[src/rtl/ball_round_sequencer_pkg.sv]
`default_nettype none
// ============================================================================
//  Module      : ball_round_sequencer_pkg
//  Description : Shared types and widths for the pinball round sequencer.
//                Holds the game-state encoding, which doubles as the HUD
//                state_code, and the portal index type.
//  Revision    : 1.0 - initial release
// ============================================================================
package ball_round_sequencer_pkg;

    localparam int COORD_W     = 11;  // playfield coordinate width
    localparam int CHARGE_W    = 8;   // plunger charge counter width
    localparam int LIVES_W     = 2;   // remaining-balls width
    localparam int FRAME_CNT_W = 8;   // width of the frame countdown timers

    // The encoding is visible on state_code, so values are pinned explicitly.
    typedef enum logic [2:0] {
        ST_IDLE      = 3'd0,
        ST_READY     = 3'd1,
        ST_CHARGE    = 3'd2,
        ST_PLAY      = 3'd3,
        ST_DRAIN     = 3'd4,
        ST_GAME_OVER = 3'd5
    } state_e;

    // Bit position of a portal within portal_req.
    typedef enum logic {
        PORTAL_A = 1'b0,
        PORTAL_B = 1'b1
    } portal_e;

endpackage : ball_round_sequencer_pkg
`default_nettype wire

[src/rtl/ball_round_sequencer_if.sv]
`default_nettype none
// ============================================================================
//  Module      : ball_round_sequencer_if
//  Description : Signal bundle between the round sequencer and the rest of
//                the pinball system (keys, playfield hits, mover controls).
//                slave  : the sequencer side
//                master : the environment side (keys, hit detectors, mover)
//  Revision    : 1.0 - initial release
// ============================================================================
interface ball_round_sequencer_if;

    import ball_round_sequencer_pkg::*;

    // towards the sequencer
    logic                   startOfFrame;
    logic                   key_launch;
    logic                   key_newGame;
    logic                   drain_hit;
    logic [1:0]             portal_req;
    logic [COORD_W-1:0]     portalA_x;
    logic [COORD_W-1:0]     portalA_y;
    logic [COORD_W-1:0]     portalB_x;
    logic [COORD_W-1:0]     portalB_y;
    logic                   boost_req;

    // from the sequencer
    logic                   start;
    logic                   loss;
    logic                   teleport;
    logic [COORD_W-1:0]     forced_x;
    logic [COORD_W-1:0]     forced_y;
    logic                   speed_var;
    logic [31:0]            forced_speed;
    logic [LIVES_W-1:0]     lives;
    logic                   game_over;
    logic [CHARGE_W-1:0]    charge_level;
    logic [2:0]             state_code;

    modport slave (
        input  startOfFrame, key_launch, key_newGame, drain_hit, portal_req,
               portalA_x, portalA_y, portalB_x, portalB_y, boost_req,
        output start, loss, teleport, forced_x, forced_y, speed_var,
               forced_speed, lives, game_over, charge_level, state_code
    );

    modport master (
        output startOfFrame, key_launch, key_newGame, drain_hit, portal_req,
               portalA_x, portalA_y, portalB_x, portalB_y, boost_req,
        input  start, loss, teleport, forced_x, forced_y, speed_var,
               forced_speed, lives, game_over, charge_level, state_code
    );

endinterface : ball_round_sequencer_if
`default_nettype wire

[src/rtl/ball_round_sequencer_frame_down_counter.sv]
`default_nettype none
// ============================================================================
//  Module      : frame_down_counter
//  Description : Frame-based countdown timer. Loads a value, decrements once
//                per startOfFrame pulse and holds at zero.
//  Ports       : clk, reset      - clock, synchronous active-high reset
//                clear_i         - force count to zero (highest after reset)
//                load_i          - load load_value_i (wins over a decrement)
//                load_value_i    - value to load
//                sof_i           - frame pulse, decrement enable
//                zero_o          - count is zero (registered state)
//  Revision    : 1.0 - initial release
// ============================================================================
module frame_down_counter #(
    parameter int WIDTH = 8
) (
    input  wire logic             clk,
    input  wire logic             reset,
    input  wire logic             clear_i,
    input  wire logic             load_i,
    input  wire logic [WIDTH-1:0] load_value_i,
    input  wire logic             sof_i,
    output logic                  zero_o
);

    logic [WIDTH-1:0] count_q;
    logic [WIDTH-1:0] count_d;

    always_comb begin
        count_d = count_q;
        if (clear_i) begin
            count_d = '0;
        end else if (load_i) begin
            count_d = load_value_i;
        end else if (sof_i && (count_q != '0)) begin
            count_d = count_q - WIDTH'(1);
        end
    end

    always_ff @(posedge clk) begin
        if (reset) begin
            count_q <= '0;
        end else begin
            count_q <= count_d;
        end
    end

    assign zero_o = (count_q == '0);

endmodule : frame_down_counter
`default_nettype wire

[src/rtl/ball_round_sequencer.sv]
`default_nettype none
// ============================================================================
//  Module      : ball_round_sequencer
//  Description : Pinball game-round controller. Sequences new game, plunger
//                charge, launch, play, drain and game over; during play it
//                arbitrates two portals onto the mover's teleport path and
//                times bumper speed boosts.
//  Ports       : clk      - system clock
//                reset    - synchronous active-high reset
//                ctrl_io  - sequencer side of ball_round_sequencer_if
//                           (keys, hits, portal coords in; mover controls,
//                           lives, charge and state out)
//  Revision    : 1.0 - initial release
// ============================================================================
module ball_round_sequencer
    import ball_round_sequencer_pkg::*;
#(
    parameter int INITIAL_LIVES   = 3,
    parameter int MAX_CHARGE      = 160,
    parameter int DRAIN_FRAMES    = 8,
    parameter int COOLDOWN_FRAMES = 20,
    parameter int BOOST_FRAMES    = 30,
    parameter int BOOST_SPEED     = 400
) (
    input  wire logic              clk,
    input  wire logic              reset,
    ball_round_sequencer_if.slave  ctrl_io
);

    state_e                 state_q, state_d;
    logic                   launch_prev_q;
    logic                   newgame_prev_q;
    logic [LIVES_W-1:0]     lives_q, lives_d;
    logic [CHARGE_W-1:0]    charge_q, charge_d;
    logic                   teleport_q, teleport_d;
    logic [COORD_W-1:0]     forced_x_q, forced_x_d;
    logic [COORD_W-1:0]     forced_y_q, forced_y_d;
    portal_e                last_grant_q, last_grant_d;

    logic                   launch_rise;
    logic                   newgame_rise;
    logic                   grant_valid;
    portal_e                grant_sel;
    logic                   drain_load;
    logic                   cool_load;
    logic                   boost_load;
    logic                   play_exit;
    logic                   drain_zero;
    logic                   cool_zero;
    logic                   boost_zero;

    assign launch_rise  = ctrl_io.key_launch  & ~launch_prev_q;
    assign newgame_rise = ctrl_io.key_newGame & ~newgame_prev_q;

    // Cooldown and boost only live inside PLAY; any path out of PLAY
    // (including the drain that beats a same-cycle boost) wipes them.
    assign play_exit = (state_d != ST_PLAY);

    always_comb begin
        state_d      = state_q;
        lives_d      = lives_q;
        charge_d     = charge_q;
        teleport_d   = 1'b0;
        forced_x_d   = forced_x_q;
        forced_y_d   = forced_y_q;
        last_grant_d = last_grant_q;
        drain_load   = 1'b0;
        cool_load    = 1'b0;
        boost_load   = 1'b0;
        grant_valid  = 1'b0;
        grant_sel    = PORTAL_A;

        // Round-robin only matters on a tie; a lone request always wins.
        case (ctrl_io.portal_req)
            2'b01: begin
                grant_valid = 1'b1;
                grant_sel   = PORTAL_A;
            end
            2'b10: begin
                grant_valid = 1'b1;
                grant_sel   = PORTAL_B;
            end
            2'b11: begin
                grant_valid = 1'b1;
                grant_sel   = (last_grant_q == PORTAL_A) ? PORTAL_B : PORTAL_A;
            end
            default: ;
        endcase

        case (state_q)
            ST_IDLE: begin
                if (newgame_rise) begin
                    state_d = ST_READY;
                    lives_d = LIVES_W'(INITIAL_LIVES);
                end
            end

            ST_READY: begin
                if (launch_rise) begin
                    state_d  = ST_CHARGE;
                    charge_d = '0;
                end
            end

            ST_CHARGE: begin
                if (ctrl_io.startOfFrame && (charge_q < CHARGE_W'(MAX_CHARGE))) begin
                    charge_d = charge_q + CHARGE_W'(1);
                end
                // Leave on the same cycle the charge saturates.
                if (!ctrl_io.key_launch || (charge_d == CHARGE_W'(MAX_CHARGE))) begin
                    state_d = ST_PLAY;
                end
            end

            ST_PLAY: begin
                if (ctrl_io.drain_hit) begin
                    state_d    = ST_DRAIN;
                    drain_load = 1'b1;
                    lives_d    = (lives_q != '0) ? (lives_q - LIVES_W'(1)) : '0;
                end else begin
                    if (grant_valid && cool_zero) begin
                        teleport_d   = 1'b1;
                        last_grant_d = grant_sel;
                        cool_load    = 1'b1;
                        if (grant_sel == PORTAL_B) begin
                            forced_x_d = ctrl_io.portalB_x;
                            forced_y_d = ctrl_io.portalB_y;
                        end else begin
                            forced_x_d = ctrl_io.portalA_x;
                            forced_y_d = ctrl_io.portalA_y;
                        end
                    end
                    if (ctrl_io.boost_req) begin
                        boost_load = 1'b1;
                    end
                end
            end

            ST_DRAIN: begin
                if (drain_zero) begin
                    state_d = (lives_q == '0) ? ST_GAME_OVER : ST_READY;
                end
            end

            ST_GAME_OVER: begin
                if (newgame_rise) begin
                    state_d = ST_READY;
                    lives_d = LIVES_W'(INITIAL_LIVES);
                end
            end

            default: begin
                state_d = ST_IDLE;
            end
        endcase
    end

    always_ff @(posedge clk) begin
        if (reset) begin
            state_q        <= ST_IDLE;
            launch_prev_q  <= 1'b0;
            newgame_prev_q <= 1'b0;
            lives_q        <= LIVES_W'(INITIAL_LIVES);
            charge_q       <= '0;
            teleport_q     <= 1'b0;
            forced_x_q     <= '0;
            forced_y_q     <= '0;
            last_grant_q   <= PORTAL_B;   // so the first tie goes to A
        end else begin
            state_q        <= state_d;
            launch_prev_q  <= ctrl_io.key_launch;
            newgame_prev_q <= ctrl_io.key_newGame;
            lives_q        <= lives_d;
            charge_q       <= charge_d;
            teleport_q     <= teleport_d;
            forced_x_q     <= forced_x_d;
            forced_y_q     <= forced_y_d;
            last_grant_q   <= last_grant_d;
        end
    end

    frame_down_counter #(.WIDTH(FRAME_CNT_W)) u_drain_cnt (
        .clk          (clk),
        .reset        (reset),
        .clear_i      (1'b0),
        .load_i       (drain_load),
        .load_value_i (FRAME_CNT_W'(DRAIN_FRAMES)),
        .sof_i        (ctrl_io.startOfFrame),
        .zero_o       (drain_zero)
    );

    frame_down_counter #(.WIDTH(FRAME_CNT_W)) u_cool_cnt (
        .clk          (clk),
        .reset        (reset),
        .clear_i      (play_exit),
        .load_i       (cool_load),
        .load_value_i (FRAME_CNT_W'(COOLDOWN_FRAMES)),
        .sof_i        (ctrl_io.startOfFrame),
        .zero_o       (cool_zero)
    );

    frame_down_counter #(.WIDTH(FRAME_CNT_W)) u_boost_cnt (
        .clk          (clk),
        .reset        (reset),
        .clear_i      (play_exit),
        .load_i       (boost_load),
        .load_value_i (FRAME_CNT_W'(BOOST_FRAMES)),
        .sof_i        (ctrl_io.startOfFrame),
        .zero_o       (boost_zero)
    );

    assign ctrl_io.start        = (state_q == ST_CHARGE);
    assign ctrl_io.loss         = (state_q == ST_DRAIN);
    assign ctrl_io.game_over    = (state_q == ST_GAME_OVER);
    assign ctrl_io.teleport     = teleport_q;
    assign ctrl_io.forced_x     = forced_x_q;
    assign ctrl_io.forced_y     = forced_y_q;
    assign ctrl_io.speed_var    = ~boost_zero;
    assign ctrl_io.forced_speed = 32'(BOOST_SPEED);
    assign ctrl_io.lives        = lives_q;
    assign ctrl_io.charge_level = charge_q;
    assign ctrl_io.state_code   = state_q;

endmodule : ball_round_sequencer
`default_nettype wire

[src/flat_wrapper.sv]
// flat-port wrapper written by rule: the top's interface ports become plain ports
module ball_round_sequencer_flat import ball_round_sequencer_pkg::*;
#(
    parameter int INITIAL_LIVES   = 3,
    parameter int MAX_CHARGE      = 160,
    parameter int DRAIN_FRAMES    = 8,
    parameter int COOLDOWN_FRAMES = 20,
    parameter int BOOST_FRAMES    = 30,
    parameter int BOOST_SPEED     = 400
)
  (clk, reset, ctrl_io_startOfFrame, ctrl_io_key_launch, ctrl_io_key_newGame, ctrl_io_drain_hit, ctrl_io_portal_req, ctrl_io_portalA_x, ctrl_io_portalA_y, ctrl_io_portalB_x, ctrl_io_portalB_y, ctrl_io_boost_req, ctrl_io_start, ctrl_io_loss, ctrl_io_teleport, ctrl_io_forced_x, ctrl_io_forced_y, ctrl_io_speed_var, ctrl_io_forced_speed, ctrl_io_lives, ctrl_io_game_over, ctrl_io_charge_level, ctrl_io_state_code);
  ball_round_sequencer_if ctrl_io_i ();
  input  wire logic clk;
  input  wire logic reset;
  input wire logic [$bits(ctrl_io_i.startOfFrame)-1:0] ctrl_io_startOfFrame;
  input wire logic [$bits(ctrl_io_i.key_launch)-1:0] ctrl_io_key_launch;
  input wire logic [$bits(ctrl_io_i.key_newGame)-1:0] ctrl_io_key_newGame;
  input wire logic [$bits(ctrl_io_i.drain_hit)-1:0] ctrl_io_drain_hit;
  input wire logic [$bits(ctrl_io_i.portal_req)-1:0] ctrl_io_portal_req;
  input wire logic [$bits(ctrl_io_i.portalA_x)-1:0] ctrl_io_portalA_x;
  input wire logic [$bits(ctrl_io_i.portalA_y)-1:0] ctrl_io_portalA_y;
  input wire logic [$bits(ctrl_io_i.portalB_x)-1:0] ctrl_io_portalB_x;
  input wire logic [$bits(ctrl_io_i.portalB_y)-1:0] ctrl_io_portalB_y;
  input wire logic [$bits(ctrl_io_i.boost_req)-1:0] ctrl_io_boost_req;
  output wire logic [$bits(ctrl_io_i.start)-1:0] ctrl_io_start;
  output wire logic [$bits(ctrl_io_i.loss)-1:0] ctrl_io_loss;
  output wire logic [$bits(ctrl_io_i.teleport)-1:0] ctrl_io_teleport;
  output wire logic [$bits(ctrl_io_i.forced_x)-1:0] ctrl_io_forced_x;
  output wire logic [$bits(ctrl_io_i.forced_y)-1:0] ctrl_io_forced_y;
  output wire logic [$bits(ctrl_io_i.speed_var)-1:0] ctrl_io_speed_var;
  output wire logic [$bits(ctrl_io_i.forced_speed)-1:0] ctrl_io_forced_speed;
  output wire logic [$bits(ctrl_io_i.lives)-1:0] ctrl_io_lives;
  output wire logic [$bits(ctrl_io_i.game_over)-1:0] ctrl_io_game_over;
  output wire logic [$bits(ctrl_io_i.charge_level)-1:0] ctrl_io_charge_level;
  output wire logic [$bits(ctrl_io_i.state_code)-1:0] ctrl_io_state_code;
  assign ctrl_io_i.startOfFrame = ctrl_io_startOfFrame;
  assign ctrl_io_i.key_launch = ctrl_io_key_launch;
  assign ctrl_io_i.key_newGame = ctrl_io_key_newGame;
  assign ctrl_io_i.drain_hit = ctrl_io_drain_hit;
  assign ctrl_io_i.portal_req = ctrl_io_portal_req;
  assign ctrl_io_i.portalA_x = ctrl_io_portalA_x;
  assign ctrl_io_i.portalA_y = ctrl_io_portalA_y;
  assign ctrl_io_i.portalB_x = ctrl_io_portalB_x;
  assign ctrl_io_i.portalB_y = ctrl_io_portalB_y;
  assign ctrl_io_i.boost_req = ctrl_io_boost_req;
  assign ctrl_io_start = ctrl_io_i.start;
  assign ctrl_io_loss = ctrl_io_i.loss;
  assign ctrl_io_teleport = ctrl_io_i.teleport;
  assign ctrl_io_forced_x = ctrl_io_i.forced_x;
  assign ctrl_io_forced_y = ctrl_io_i.forced_y;
  assign ctrl_io_speed_var = ctrl_io_i.speed_var;
  assign ctrl_io_forced_speed = ctrl_io_i.forced_speed;
  assign ctrl_io_lives = ctrl_io_i.lives;
  assign ctrl_io_game_over = ctrl_io_i.game_over;
  assign ctrl_io_charge_level = ctrl_io_i.charge_level;
  assign ctrl_io_state_code = ctrl_io_i.state_code;
  ball_round_sequencer #(.INITIAL_LIVES(INITIAL_LIVES), .MAX_CHARGE(MAX_CHARGE), .DRAIN_FRAMES(DRAIN_FRAMES), .COOLDOWN_FRAMES(COOLDOWN_FRAMES), .BOOST_FRAMES(BOOST_FRAMES), .BOOST_SPEED(BOOST_SPEED)) u_core (.clk(clk), .reset(reset), .ctrl_io(ctrl_io_i));
endmodule
[config.mk]
export PLATFORM = asap7
export DESIGN_NAME = ball_round_sequencer_flat
export DESIGN_NICKNAME = d
export VERILOG_FILES = /design/src/rtl/ball_round_sequencer_pkg.sv /design/src/rtl/ball_round_sequencer_if.sv /design/src/rtl/ball_round_sequencer_frame_down_counter.sv /design/src/rtl/ball_round_sequencer.sv /design/src/flat_wrapper.sv
export SDC_FILE = /design/constraint.sdc
export NUM_CORES = 1
export LEC_CHECK = 0
export ABC_AREA = 1
export BUFFER_PORTS_ARGS = -buffer_cell BUFx2_ASAP7_75t_R
export CAP_MARGIN = 5
export CORE_AREA = 1 1 10.7 15.7
export CORNER = WC
export DETAILED_ROUTE_END_ITERATION = 8
export DIE_AREA = 0 0 11.7 16.7
export GPL_TIMING_DRIVEN = 0
export SLEW_MARGIN = 20
export SYNTH_ARGS = -nofsm -noshare
export SYNTH_HDL_FRONTEND = slang
export SYNTH_SLANG_ARGS = --single-unit
[constraint.sdc]
# times in ps, capacitances in fF
create_clock -name clk -period 1270 [get_ports clk]
set_input_delay 0 -clock clk [delete_from_list [all_inputs] [get_ports clk]]
set_output_delay 0 -clock clk [all_outputs]
set_load 5 [all_outputs]
Yosys cells after proc, flatten, opt, wreduce, memory -nomap -nowiden
Cells that the tools add are included.
{ "totals": {"reg_bits": 63, "inputBits": 53, "wordCells": 104} }
{ "classes": {"add_sub_neg": 5, "order_cmp": 1, "n_eq_ne": 13, "n_mux": 34, "bitwise_logic": 6, "n_reduce_logical": 30} }
{ "op_table": {"columns": ["op", "count"], "rows": [
  ["8-bit zero test", 3],
  ["8-bit two-way mux", 3],
  ["8-bit nonzero test", 3],
  ["8-bit by 1-bit subtractor with 8-bit output, second input constant", 3],
  ["11-bit two-way mux", 2],
  ["5-bit two-way mux", 4],
  ["3-bit two-way mux", 6],
  ["8-bit one-hot mux with 2 select lines", 1],
  ["3-bit one-hot mux with 5 select lines", 1],
  ["2-bit nonzero test", 6],
  ["1-bit two-way mux", 10],
  ["3-bit OR reduction", 3],
  ["8-bit by 1-bit adder with 8-bit output, second input constant", 1],
  ["8-bit == test, second input constant", 1],
  ["8-bit less-than comparator, second input constant", 1],
  ["4-bit two-way mux", 2],
  ["3-bit by 2-bit == test with 1-bit output, second input constant", 2],
  ["3-bit == test, second input constant", 2],
  ["2-bit two-way mux", 3],
  ["3-bit AND reduction", 2],
  ["2-bit OR reduction", 3],
  ["1-bit logical AND", 5],
  ["2-bit == test, second input constant", 2],
  ["2-bit by 1-bit inequality test with 1-bit output, second input constant", 2],
  ["14 further kinds", 18]
]} }

Longest topological paths before layout
Gate-level depths: netlist of run 1.
{ "logic_depth": {"word_depth": 10, "ltp_mapped": 11, "depth_no_buf": 11} }

Cells and area by module
A second synthesis of run 1 with hierarchy kept.
{ "unflattened": {"cells_unflattened": 586, "area_unflattened_um2": 67.505} }
{ "modules_own_cells": {"columns": ["mod", "instances", "cells_per_inst", "area_per_inst_um2", "seq_area_each_um2"], "rows": [
  ["ball_round_sequencer", 1, 364, 40.037, 11.372],
  ["frame_down_counter", 3, 74, 9.156, 2.333]
]} }

Least setup slack after synthesis of run 1
No wires, ideal clock.
{ "synth_timing": {"path_type": "register to register", "from": "reg u_core.charge_q[0] (netlist: u_core.ctrl_io.charge_level[0])", "to": "reg u_core.u_boost_cnt.count_q[1]", "setup_time_ps": 29.9, "arrival_ps": 430.0, "slack_ps": 810.1, "stages_incl_launch_ff": 11, "path_buffers": 0, "path_cell_list": "DFFHQNx1 -> NOR2x2 -> NAND3x1 -> INVx1 -> AOI21x1 -> AOI21x1 -> NOR2x1 -> AOI21x1 -> OAI21x1 -> NAND2x2 -> AOI21x1"} }
{ "synth_between": {"elab_chain_cells": 10, "word_cells_on_any_way": 11, "classes_between": "add/sub (1); order compare (1); eq/ne (2); mux (4); reduce/logical (3)"} }
{ "synth_rtl": {"columns": ["element", "line", "source"], "rows": [
  ["from (decl)", "ball_round_sequencer.sv:34", "logic [CHARGE_W-1:0] charge_q, charge_d;"],
  ["from (signal assigned)", "ball_round_sequencer.sv:174", "charge_q <= charge_d;"],
  ["8-bit less-than comparator", "ball_round_sequencer.sv:106", "if (ctrl_io.startOfFrame && (charge_q < CHARGE_W'(MAX_CHARGE))) begin"],
  ["1-bit logical AND", "ball_round_sequencer.sv:106", null],
  ["8-bit two-way mux (*)", "ball_round_sequencer.sv:106", null],
  ["8-bit two-way mux (*)", "ball_round_sequencer.sv:90", "case (state_q)"],
  ["8-bit == test (*)", "ball_round_sequencer.sv:110", "if (!ctrl_io.key_launch || (charge_d == CHARGE_W'(MAX_CHARGE))) begin"],
  ["1-bit logical OR (*)", "ball_round_sequencer.sv:110", null],
  ["3-bit two-way mux (*)", "ball_round_sequencer.sv:110", null],
  ["3-bit one-hot mux with 5 select lines (*)", "ball_round_sequencer.sv:90", null],
  ["3-bit by 2-bit inequality test with 1-bit output (*)", "ball_round_sequencer.sv:57", "assign play_exit = (state_d != ST_PLAY);"],
  ["2-bit OR reduction (no line) (*)", null, null],
  ["to (signal assigned)", "ball_round_sequencer_frame_down_counter.sv:44", "count_q <= count_d;"],
  ["to (decl)", "ball_round_sequencer_frame_down_counter.sv:26", "logic [WIDTH-1:0] count_q;"]
]} }
Every way passes the cells marked *; elsewhere a longest branch is shown, timed or not. The select of a mux whose other input is x is not followed.
A chain may end at the register's enable or synchronous reset.

Worst setup path in the final report of run 1
{ "layout_timing": {"from": "reg u_core.charge_q[0] (netlist: u_core.ctrl_io.charge_level[0])", "to": "reg u_core.u_cool_cnt.count_q[2]"} }
{ "layout_between": {"elab_chain_cells": 10, "word_cells_on_any_way": 11, "classes_between": "add/sub (1); order compare (1); eq/ne (2); mux (4); reduce/logical (3)"} }
{ "layout_rtl": {"columns": ["element", "line"], "rows": [
  ["8-bit less-than comparator", "ball_round_sequencer.sv:106"],
  ["1-bit logical AND", "ball_round_sequencer.sv:106"],
  ["8-bit two-way mux (*)", "ball_round_sequencer.sv:106"],
  ["8-bit two-way mux (*)", "ball_round_sequencer.sv:90"],
  ["8-bit == test (*)", "ball_round_sequencer.sv:110"],
  ["1-bit logical OR (*)", "ball_round_sequencer.sv:110"],
  ["3-bit two-way mux (*)", "ball_round_sequencer.sv:110"],
  ["3-bit one-hot mux with 5 select lines (*)", "ball_round_sequencer.sv:90"],
  ["3-bit by 2-bit inequality test with 1-bit output (*)", "ball_round_sequencer.sv:57"],
  ["2-bit OR reduction (no line) (*)", null],
  ["to (signal assigned)", "ball_round_sequencer_frame_down_counter.sv:44"],
  ["to (decl)", "ball_round_sequencer_frame_down_counter.sv:26"]
]} }
Marks and branches as above.

==> results of run 1 <==
-- cell type report --
cell class,instances,area (um2)
plain buffers,52,3.966
clock buffers,14,1.502
clock inverters,2,0.1458
fillers,808,70.84
inverters,72,3.281
multi-input cells,288,29.16
flip-flops and latches,63,18.37
well taps,108,3.149
tie cells,32,1.400
repair buffers,125,9.113
-- critical path, delay by kind of cell, from the launching register on --
kind / cells / cell delay (ps)
buffers and inverters: 1 / 30
AND/OR/NAND/NOR: 6 / 219
AO/OA/AOI/OAI: 3 / 111
flip-flops: 1 / 114
-- state kept, by name, indices dropped and copies added (netlist names), 2 cells and up --
name,flops
u_core.u_boost_cnt.count_q,8
u_core.ctrl_io.lives,2
u_core.ctrl_io.forced_y,11
u_core.u_drain_cnt.count_q,8
u_core.ctrl_io.forced_x,11
u_core.u_cool_cnt.count_q,8
u_core.ctrl_io.charge_level,8
u_core.ctrl_io.state_code,3
-- where the power goes --
part / switching (mW) / internal [mW] / total [mW]
clock network: 0.0164 / 0.0164 / 0.0329
registers: 0.00215 / 0.0507 / 0.0531
logic: 0.0228 / 0.0186 / 0.0422
total: 0.0413 / 0.0858 / 0.128
-- through the flow --
stage / hold WS (ps) / cell area, um2 / utilization
after CTS: 5.558 / 70.09 / 0.4973
after detailed placement: 40.96 / 65.96 / 0.4680
after floorplan: 10.96 / 56.18 / -
final: 6.176 / 70.09 / 0.4973
after global placement: 41.01 / 65.96 / 0.4680
after global routing: 2.681 / 70.09 / 0.4973
-- synth_stat cells, types with 3 or more instances --
| cell | n |
|---|---|
| AND2x2 | 49 |
| NOR2x1 | 29 |
| NAND3x1 | 3 |
| BUFx2 | 48 |
| NAND2x1 | 22 |
| OAI22x1 | 3 |
| OA21x2 | 60 |
| AND3x1 | 10 |
| AOI21x1 | 24 |
| AO21x1 | 43 |
| XNOR2x2 | 3 |
| OAI21x1 | 11 |
| OR3x1 | 10 |
| INVx2 | 7 |
| INVx1 | 64 |
| XOR2x2 | 4 |
| NOR2x2 | 3 |
| DFFHQNx1 | 63 |
| NOR3x1 | 3 |
-- worst max-delay path by stage --
stage / cells after the start / to / start / slack (ps)
3_5_place_dp: 10 / u_core.u_cool_cnt.count_q[2] / u_core.ctrl_io.charge_level[0] / 766
6_report: 10 / u_core.u_cool_cnt.count_q[2] / u_core.ctrl_io.charge_level[0] / 770
4_1_cts: 10 / u_core.u_cool_cnt.count_q[2] / u_core.ctrl_io.charge_level[0] / 761
3_3_place_gp: 10 / u_core.u_boost_cnt.count_q[1] / u_core.ctrl_io.charge_level[0] / 773
5_1_grt: 10 / u_core.u_cool_cnt.count_q[2] / u_core.ctrl_io.charge_level[0] / 736
2_1_floorplan: 10 / u_core.u_boost_cnt.count_q[1] / u_core.ctrl_io.charge_level[0] / 810
-- per-layer routing --
layer | vias up | part of all wire | routed length [um] | global-route usage
M2 | 2009 | 0.34 | 370 | 0.1329
M7 | - | 0 | 0 | 0
M1 | 1785 | - | - | -
M4 | 66 | 0.12 | 132 | 0.04614
M6 | 0 | 0 | 0 | 0
M5 | 0 | 0.045 | 49 | 0.02875
M3 | 207 | 0.49 | 530 | 0.1443
-- kinds of logic (layout without fill, tap and decap cells) --
| logic type | after synthesis | after routing |
|---|---|---|
| buffers and inverters | 124 | 265 |
| and+or+nand+nor | 137 | 137 |
| other | 2 | 32 |
| DFF | 63 | 63 |
| AOI/OAI and AO/OA | 143 | 143 |
| xor gates and xnor gates | 8 | 8 |
==> summary.txt, run 1 <==
Pwr
  – Max IR drop VDD: 1023 uV
  – P_leak: 973.2 nW
  – Total power: around 130 uW
  – Power Density: between 1500 and 2000 nW/um2

Floorplan
  – Io pins: ~130
  – Die height: ~17 um
  – Initial Util: 0.3893
  – Die area: 195.4 um2
  – Die W: between 10 and 15 um
  – Core area: approximately 140 um2
  – FP Rows: 54

Min path
  – Hold path depth: 5
  – Hold_sp: ctrl_io_drain_hit
  – Hold Path Sink: u_core.u_drain_cnt.count_q[3]
  – HP Class: input pin to flip-flop

Global routing
  – GRT overflow: 0
  – Global-route wire length before repair: roughly 1800 um
  – Largest net degree at the start of global routing: 11
  – Vias in the first global route: 4144
  – Total track usage: 0.07176

Setup path
  – Worst setup EP type: flip-flop
  – CP startpoint kind: flip-flop
  – Reg-to-Reg End: u_core.u_cool_cnt.count_q[2]
  – Slowest-stage cell, CP: DFFHQNx1
  – Critical-path maximum fanout: 6
  – Critical path class: flip-flop to flip-flop
  – Worst Path Arrival: between 500 and 600 ps
  – WP data required: 1336 ps
  – FF-to-FF Start: u_core.ctrl_io.charge_level[0]
  – CP Cell Sequence: NOR2x2, NAND3x1, INVx1, NAND2x1, NAND2x1, NOR3x1, AOI21x1, OAI21x1, NAND2x2, AOI21x1
  – Reg2Reg Setup Slack: around 770 ps
  – Crit-path max cell delay: 114 ps
  – R2r worst-path depth: 10

CTS
  – CTS tree: built
  – # hold bufs at CTS: 34
  – Clk buf depth: 2
  – CTS Root Cell: BUFx4
  – Post_cts resized: 0
  – CTS buffer count: 9
  – Clock sink count: 63
  – Setup bufs post-CTS: 0
  – Number of H-tree levels: 3
  – Worst-path clk slew: ~33 ps
  – Clock latency on the worst-skew pair: approximately 90 ps

Synth
  – Sequential-to-total area share from yosys stat: 0.3348
  – Cell Area, Synth: between 50 and 60 um2
  – Top FF cell, synth: DFFHQNx1
  – Syn Inst Count: about 480
  – Synth top area share: 0.3348
  – Area share of fa/ha/maj cells after synthesis: 0
  – Xor/xnor share of the synthesized area: 0.02365
  – Largest family of logic cells by synthesized area: compound AO/OA/AOI/OAI gates
  – Avg Synthesized Cell Area: around 0.12 um2
  – Synthesis warning total: 1
  – Area contributors post-synth: DFFHQNx1, OA21x2, AND2x2, AO21x1, BUFx2
  – Simple-gate area share of the yosys netlist: 0.2410
  – Compound-Gate Fraction of Synth Area: 0.2668
  – FFs w/ async S/R, synth: 0
  – Synth Register Bits: between 60 and 70
  – Most area-hungry cell type in the Yosys netlist: DFFHQNx1
  – Synth unique cells: 31

Final layout
  – Cell Count, Final, Fillers Out: around 760
  – Share of cells above drive strength 1: 0.5062
  – Leading cell type in the layout, fill and taps excluded: BUFx2
  – Syn-to-layout area delta: 27.74%
  – Most frequent cells in the layout: BUFx2, INVx1, DFFHQNx1
  – Ant diodes: 0
  – Nets: between 600 and 700

Place
  – Input/output buffers: 91
  – RePlAce Congestion: 0.5367
  – Detailed placement HPWL: about 880 um
  – Pre-CTS setup slack: approximately 770 ps
  – Placed instance count: 706

Drt
  – DRT Pass-1 Iters: 4
  – Antenna Violating Nets Remaining: 0
  – Starting DRC count in detailed routing: 87
  – Drt total wl: 1084 um
  – Wire length per cell: about 1.4 um
  – Vias: just over 4000
  – Avg Vias per Cell: 5.380
  – DRC: 0

STA
  – Setup TNS: 0 ps
  – Unrepaired setup endpoints after global routing: no
  – Tcrit/Tclk final: 0.3941
  – Relative slew slack: 0.6118
  – Worst setup margin: approximately 770 ps
  – Fin. max-slew vios: 0
  – Fmax: roughly 2000 MHz
  – Fin Clk Skew: about 6 ps
  – Worst slew pin tran: roughly 120 ps
  – Setup-failing EPs final: 0
  – Min Tclk post-route: between 500 and 600 ps
  – Endpoints failing hold: 0

Job
  – Max_cap viols: 0

Outcome
  – Outcome: completed
Note: power is estimated with default switching activity, not from simulation.
==> inputs of run 2 (changes only) <==
--- a/config.mk
+++ b/config.mk
@@ -5,13 +5,13 @@
 export SDC_FILE = /design/constraint.sdc
 export NUM_CORES = 1
 export LEC_CHECK = 0
-export ABC_AREA = 1
+export ABC_AREA = 0
 export BUFFER_PORTS_ARGS = -buffer_cell BUFx2_ASAP7_75t_R
 export CAP_MARGIN = 5
-export CORE_AREA = 1 1 10.7 15.7
+export CORE_AREA = 1 1 10.6 15.5
 export CORNER = WC
 export DETAILED_ROUTE_END_ITERATION = 8
-export DIE_AREA = 0 0 11.7 16.7
+export DIE_AREA = 0 0 11.6 16.5
 export GPL_TIMING_DRIVEN = 0
 export SLEW_MARGIN = 20
 export SYNTH_ARGS = -nofsm -noshare
==> constraint.sdc (replaced) <==
# times in ps, capacitances in fF
create_clock -name clk -period 510 [get_ports clk]
set_input_delay 0 -clock clk [delete_from_list [all_inputs] [get_ports clk]]
set_output_delay 0 -clock clk [all_outputs]
set_load 5 [all_outputs]
==> run 2 against run 1 <==
Compared with the run above: clock power increased to 2.8 times the previous value; first-iteration DRC count is 40% lower; maximum frequency is 0.39% higher; hold slack worse by 4.5 ps; final area fell by 2.4%; global-route usage grew 0.13 points; routed wire length increased by 8.3%; total power grew 150%; synthesized cell count down 4.6%; final cell count is 4.8% lower; sequential share of layout area up 0.65 points; largest cell class unchanged.
==> summary.txt, run 2 <==
Outcome
  – Outcome: completed

Setup path
  – CP startpoint kind: flip-flop
  – CP startpoint: u_core.ctrl_io.charge_level[3]
  – Worst setup EP type: flip-flop
  – WP data required: 598 ps
  – Family with the most delay on the worst path: simple AND/OR/NAND/NOR gates
  – CP Capture Point: u_core.u_boost_cnt.count_q[2]
  – CP most frequent cell: BUFx6f
  – Critical-path maximum fanout: 7
  – Reg2Reg Setup Slack: 11 ps
  – Worst Path Arrival: ~590 ps
  – Reg-to-Reg End: u_core.u_boost_cnt.count_q[2]
  – Critical path class: flip-flop to flip-flop
  – FF-to-FF Start: u_core.ctrl_io.charge_level[3]
  – WP buf/inv: 2
  – Crit. path cell count: 8
  – Crit-path max cell delay: approximately 83 ps
  – Slowest-stage cell, CP: DFFHQNx1
  – R2r worst-path depth: 8
  – CP Cell Sequence: BUFx6f, OR3x1, OR4x1, OR2x2, AND5x1, OR3x2, OA211x2, BUFx6f

Place
  – RePlAce Congestion: approximately 0.54
  – Placed instance count: roughly 700
  – Input/output buffers: between 90 and 100
  – Detailed placement HPWL: about 900 um

Synth
  – Top-count cell post-synth: BUFx2
  – Most area-hungry cell type in the Yosys netlist: DFFHQNx1
  – Synth Register Bits: 63
  – Synthesis warning total: 1
  – Sequential-to-total area share from yosys stat: 0.3417
  – Synth top area share: 0.3417
  – Cell Area, Synth: approximately 54 um2
  – Syn Inst Count: approximately 460
  – Avg Synthesized Cell Area: approximately 0.12 um2
  – Synth unique cells: 31
  – Area contributors post-synth: DFFHQNx1, BUFx2, OA211x2, AND2x2, AO21x1
  – FFs w/ async S/R, synth: 0
  – Top FF cell, synth: DFFHQNx1
  – Post-synth top cells: BUFx2, DFFHQNx1, INVx1, AND2x2, AO21x1

CTS
  – CTS tree: built
  – Number of H-tree levels: 3
  – Clock latency on the worst-skew pair: roughly 90 ps
  – Clk buf depth: 2
  – Worst-path clk slew: 32 ps
  – Clock sink count: 63
  – CTS buffer count: 9
  – CTS Root Cell: BUFx4

STA
  – Min Tclk post-route: around 500 ps
  – Fin. max-slew vios: 0
  – Unrepaired setup endpoints after global routing: no
  – Relative slew slack: 0.7509
  – Fmax: between 2000 and 2500 MHz
  – Setup TNS: 0 ps
  – Tcrit/Tclk final: 0.9775
  – Endpoints failing hold: 0
  – Hold slack: approximately 1.7 ps
  – Fin Clk Skew: approximately 6 ps
  – Setup-failing EPs final: 0
  – Worst slew pin tran: ~80 ps

Floorplan
  – Initial Util: 0.3930
  – Die height: approximately 17 um
  – FP Rows: 53
  – Die area: 191.4 um2
  – Core area: roughly 140 um2
  – Die W: roughly 12 um
  – Io pins: about 130

Global routing
  – Total track usage: 0.07308
  – Largest net degree at the start of global routing: 11
  – Global-route wire length before repair: roughly 1800 um
  – GRT overflow: 0
  – Vias in the first global route: between 3000 and 4000

Final layout
  – Ant diodes: 0
  – Cell Count, Final, Fillers Out: 720
  – Nets: roughly 660
  – Share of cells above drive strength 1: 0.5244
  – Syn-to-layout area delta: 27.20%
  – Finished Core Util: 0.4999
  – Most frequent cells in the layout: BUFx2, DFFHQNx1, INVx1
  – Leading cell type in the layout, fill and taps excluded: BUFx2

Pwr
  – P_leak: 1054 nW
  – Power Density: roughly 4600 nW/um2
  – Max IR drop VDD: around 1400 uV

Drt
  – DRC: 0
  – DRT Pass-1 Iters: 2
  – Drt total wl: 1174 um
  – Wire length per cell: approximately 1.6 um
  – Vias: 4151
  – Starting DRC count in detailed routing: 52
  – Avg Vias per Cell: ~5.8
  – Antenna Violating Nets Remaining: 0

Min path
  – HP Class: input pin to flip-flop

Job
  – Max_cap viols: 0
## run 2: changes by cell type after synthesis, sizes merged, moves of 20 or more
cell and change:
OA21 -45, NOR2 -24, AND4 +20, BUF +34, OA211 +30, INV -27
## run 2: layout make-up
| type | count | area [um2] |
|---|---|---|
| clock inverter | 1 | 0.07290 |
| buffer | 86 | 6.984 |
| clock buffer | 14 | 1.764 |
| tap | 106 | 3.091 |
| fill | 770 | 68.39 |
| timing repair buffer | 113 | 8.252 |
| inverter | 45 | 2.100 |
| sequential | 63 | 18.37 |
| multi-input combinational | 260 | 26.35 |
| tie | 32 | 1.400 |
## run 2: power by group
| part | internal [mW] | switching (mW) |
|---|---|---|
| clock network | 0.0501 | 0.0406 |
| logic | 0.0478 | 0.0429 |
| registers | 0.127 | 0.00724 |
| total | 0.225 | 0.0907 |
## run 2: tightest hold or removal path: cells and delay by family
kind	cells	cell delay, ps
simple gates	1	28
buf+inv	4	86
## run 2: cell families (layout without fill, tap and decap cells)
family,count (synthesis),count (layout),synth area share
simple gates,142,143,0.2433
xor+xnor,14,14,0.04177
compound gates,103,103,0.2031
flops,63,63,0.3417
other cells,2,32,0.001627
buf+inv,131,259,0.1684
## run 2: per-layer routing
layer | GRT usage | routed length, um | share of wire | vias to the layer above
M1 | - | - | - | 1751
M2 | 0.1469 | 421 | 0.36 | 2126
M3 | 0.1565 | 588 | 0.50 | 202
M4 | 0.02250 | 96 | 0.082 | 72
M5 | 0.02937 | 67 | 0.057 | 0
M6 | 0 | 0 | 0 | 0
M7 | 0 | 0 | 0 | -
## run 2: stage by stage
step | setup WS, ps | power [mW] | instance area, um2
global route | 0.06484 | 0.3274 | 68.38
detailed placement | 7.391 | 0.2266 | 64.79
finish | 11.47 | 0.3172 | 68.38
global placement | 7.247 | 0.2257 | 64.79
floorplan | 27.04 | 0.2120 | 55.07
CTS | 4.085 | 0.3160 | 67.58
## run 2: timing repair
item                       4_1_cts  5_1_grt
gates resized for setup          0        3
setup buffers                    0        8
hold endpoints to repair        15        0
setup endpoints to repair        0       16
hold buffers                    13        0
## run 2: how the worst min path moves through the flow
stage / cells after the start / to / start
finish: 5 / u_core.u_drain_cnt.count_q[7] / reset
CTS: 5 / u_core.u_boost_cnt.count_q[7] / ctrl_io_boost_req
global placement: 2 / u_core.launch_prev_q / ctrl_io_key_launch
global route: 5 / u_core.u_drain_cnt.count_q[7] / reset
detailed placement: 2 / u_core.launch_prev_q / ctrl_io_key_launch
floorplan: 1 / u_core.launch_prev_q / ctrl_io_key_launch
==> inputs of run 3 (changes only) <==
--- a/config.mk
+++ b/config.mk
@@ -5,13 +5,13 @@
 export SDC_FILE = /design/constraint.sdc
 export NUM_CORES = 1
 export LEC_CHECK = 0
-export ABC_AREA = 0
+export ABC_AREA = 1
 export BUFFER_PORTS_ARGS = -buffer_cell BUFx2_ASAP7_75t_R
 export CAP_MARGIN = 5
-export CORE_AREA = 1 1 10.6 15.5
+export CORE_AREA = 1 1 10.7 15.7
 export CORNER = WC
 export DETAILED_ROUTE_END_ITERATION = 8
-export DIE_AREA = 0 0 11.6 16.5
+export DIE_AREA = 0 0 11.7 16.7
 export GPL_TIMING_DRIVEN = 0
 export SLEW_MARGIN = 20
 export SYNTH_ARGS = -nofsm -noshare
==> run 3 against run 2 <==
Compared with the run above: clock power down 9.7%; global-route usage down 0.13 points; register-to-register slack better by 21 ps; sequential share of layout area down 0.87 points; combinational power up 16%; maximum frequency up 4.3%; routed wire length down 7.6%; hold slack better by 4.5 ps; critical path type unchanged.
==> summary.txt, run 3 (synthesized netlist as in run 1, its figures left out) <==
Min path
  – HP Class: input pin to flip-flop

Setup path
  – Worst Path Arrival: 549 ps
  – Slowest-stage cell, CP: DFFHQNx1
  – Critical-path maximum fanout: 10
  – CP startpoint kind: flip-flop
  – WP data required: slightly below 600 ps
  – Crit-path max cell delay: between 90 and 100 ps
  – CP Cell Sequence: NAND2x1, NOR2x1, NAND2x1, OR4x1, NOR2x1, BUFx2, BUFx2, OA21x2
  – Worst setup EP type: flip-flop
  – Critical path class: flip-flop to flip-flop

STA
  – Worst slew pin tran: roughly 110 ps
  – Unrepaired setup endpoints after global routing: no
  – Fin Clk Skew: between 6 and 7 ps
  – Endpoints failing hold: 0
  – Min Tclk post-route: around 480 ps
  – Worst setup margin: roughly 32 ps
  – Setup TNS: 0 ps
  – Setup-failing EPs final: 0
  – Fin. max-slew vios: 0
  – Relative slew slack: 0.6618
  – Tcrit/Tclk final: 0.9371
  – Fmax: 2092 MHz

Pwr
  – P_leak: approximately 990 nW
  – Int Power: about 220 uW
  – NetSw: slightly above 100 uW
  – Sw Share: 0.3235
  – Max IR drop VDD: around 2500 uV
  – Logic pwr share: 0.331
  – Seq pwr share: 0.413
  – Clk network pwr share: 0.256
  – Power Density: 4520 nW/um2

CTS
  – Post_cts resized: 0
  – CTS Root Cell: BUFx4
  – CTS tree: built
  – Clock sink count: 63
  – CTS buffer count: 9
  – Clock latency on the worst-skew pair: about 90 ps
  – Clk buf depth: 2
  – Worst-path clk slew: about 33 ps
  – Number of H-tree levels: 3

Floorplan
  – Die W: between 10 and 15 um
  – FP Rows: 54
  – Initial Util: 0.3893
  – Die height: roughly 17 um
  – Die area: between 150 and 200 um2
  – Io pins: between 100 and 150
  – Core area: roughly 140 um2

Place
  – RePlAce Congestion: about 0.54
  – Detailed placement HPWL: about 900 um
  – Pre-CTS setup slack: roughly 5.5 ps
  – Input/output buffers: between 90 and 100
  – Placed Area: 65.96 um2

Drt
  – Antenna Violating Nets Remaining: 0
  – Vias: slightly above 4000
  – Drt total wl: between 1000 and 1500 um
  – Wire length per cell: between 1 and 1.5 um
  – DRT Pass-1 Iters: 4
  – DRC: 0
  – Starting DRC count in detailed routing: between 80 and 90
  – Avg Vias per Cell: 5.387

Global routing
  – Vias in the first global route: ~4100
  – GRT overflow: 0
  – Global-route wire length before repair: around 1800 um
  – Total track usage: 0.07176
  – Largest net degree at the start of global routing: 11

Final layout
  – Cell area after layout: 70.67 um2
  – Share of cells above drive strength 1: 0.5115
  – Nets: about 700
  – Syn-to-layout area delta: 28.81%
  – Most frequent cells in the layout: BUFx2, INVx1, DFFHQNx1
  – Layout fillers: between 800 and 900
  – Finished Core Util: 0.5014
  – Ant diodes: 0
  – Leading cell type in the layout, fill and taps excluded: BUFx2

Job
  – Max_cap viols: 0

Outcome
  – Outcome: completed
## run 3: path summary, 6_finish.rpt
| kind | from | endpoint | slack (ps) | cells after the start |
|---|---|---|---|---|
| worst min register to register | u_core.u_boost_cnt.count_q[3] | u_core.u_boost_cnt.count_q[3] | 97 | 2 |
| worst max-delay path | u_core.u_cool_cnt.count_q[0] | u_core.ctrl_io.forced_y[1] | 32 | 8 |
| worst max register to register | u_core.u_cool_cnt.count_q[0] | u_core.ctrl_io.forced_y[1] | 32 | 8 |
| worst min-delay path | ctrl_io_drain_hit | u_core.u_drain_cnt.count_q[3] | 6 | 5 |
## run 3: per-stage QoR
step | total power [mW] | hold slack, ps | instances
2_1_floorplan | 0.2217 | 10.96 | 507
3_3_place_gp | 0.2364 | 41.01 | 706
3_5_place_dp | 0.2371 | 40.96 | 706
4_1_cts | 0.3201 | 5.558 | 756
5_1_grt | 0.3317 | 2.681 | 763
6_report | 0.3194 | 6.115 | 763
## run 3: timing repair
| item | in CTS | in global routing |
|---|---|---|
| endpoints found under the hold margin | 38 | 0 |
| endpoints found under the setup margin | 0 | 17 |
| setup buffers | 0 | 7 |
| hold buffers | 34 | 0 |
## run 3: power by group through the flow
stage | clock [mW] | combinational (mW) | sequential (mW)
6_report | 0.0819 | 0.106 | 0.132
5_1_grt | 0.0881 | 0.111 | 0.132
4_1_cts | 0.0838 | 0.104 | 0.132
3_5_place_dp | 0 | 0.101 | 0.137
3_3_place_gp | 0 | 0.100 | 0.136
2_1_floorplan | 0 | 0.0860 | 0.136
## run 3: worst max-delay path, delay by kind of cell, from the launching register on
kind                   cells  cell delay [ps]
AOI/OAI and AO/OA          1               41
buffers and inverters      2              121
DFF                        1               96
and+or+nand+nor            5              199
## run 3: per-layer routing
metal	wire [um]	track usage	up-vias
M6	0	0	0
M7	0	0	-
M1	-	-	1799
M2	370	0.1329	2034
M3	531	0.1443	213
M4	134	0.04614	64
M5	49	0.02875	0
## run 3: final cells by class
| class | instances | area (um2) | area share |
|---|---|---|---|
| tie cells | 32 | 1.400 | 0.01981 |
| multi-input cells | 288 | 29.16 | 0.4126 |
| inverters | 72 | 3.281 | 0.04642 |
| clock buffers | 14 | 1.502 | 0.02125 |
| plain buffers | 52 | 3.966 | 0.05612 |
| well taps | 108 | 3.149 | 0.04456 |
| flip-flops and latches | 63 | 18.37 | 0.2600 |
| clock inverters | 2 | 0.1458 | 0.002063 |
| repair buffers | 132 | 9.696 | 0.1372 |
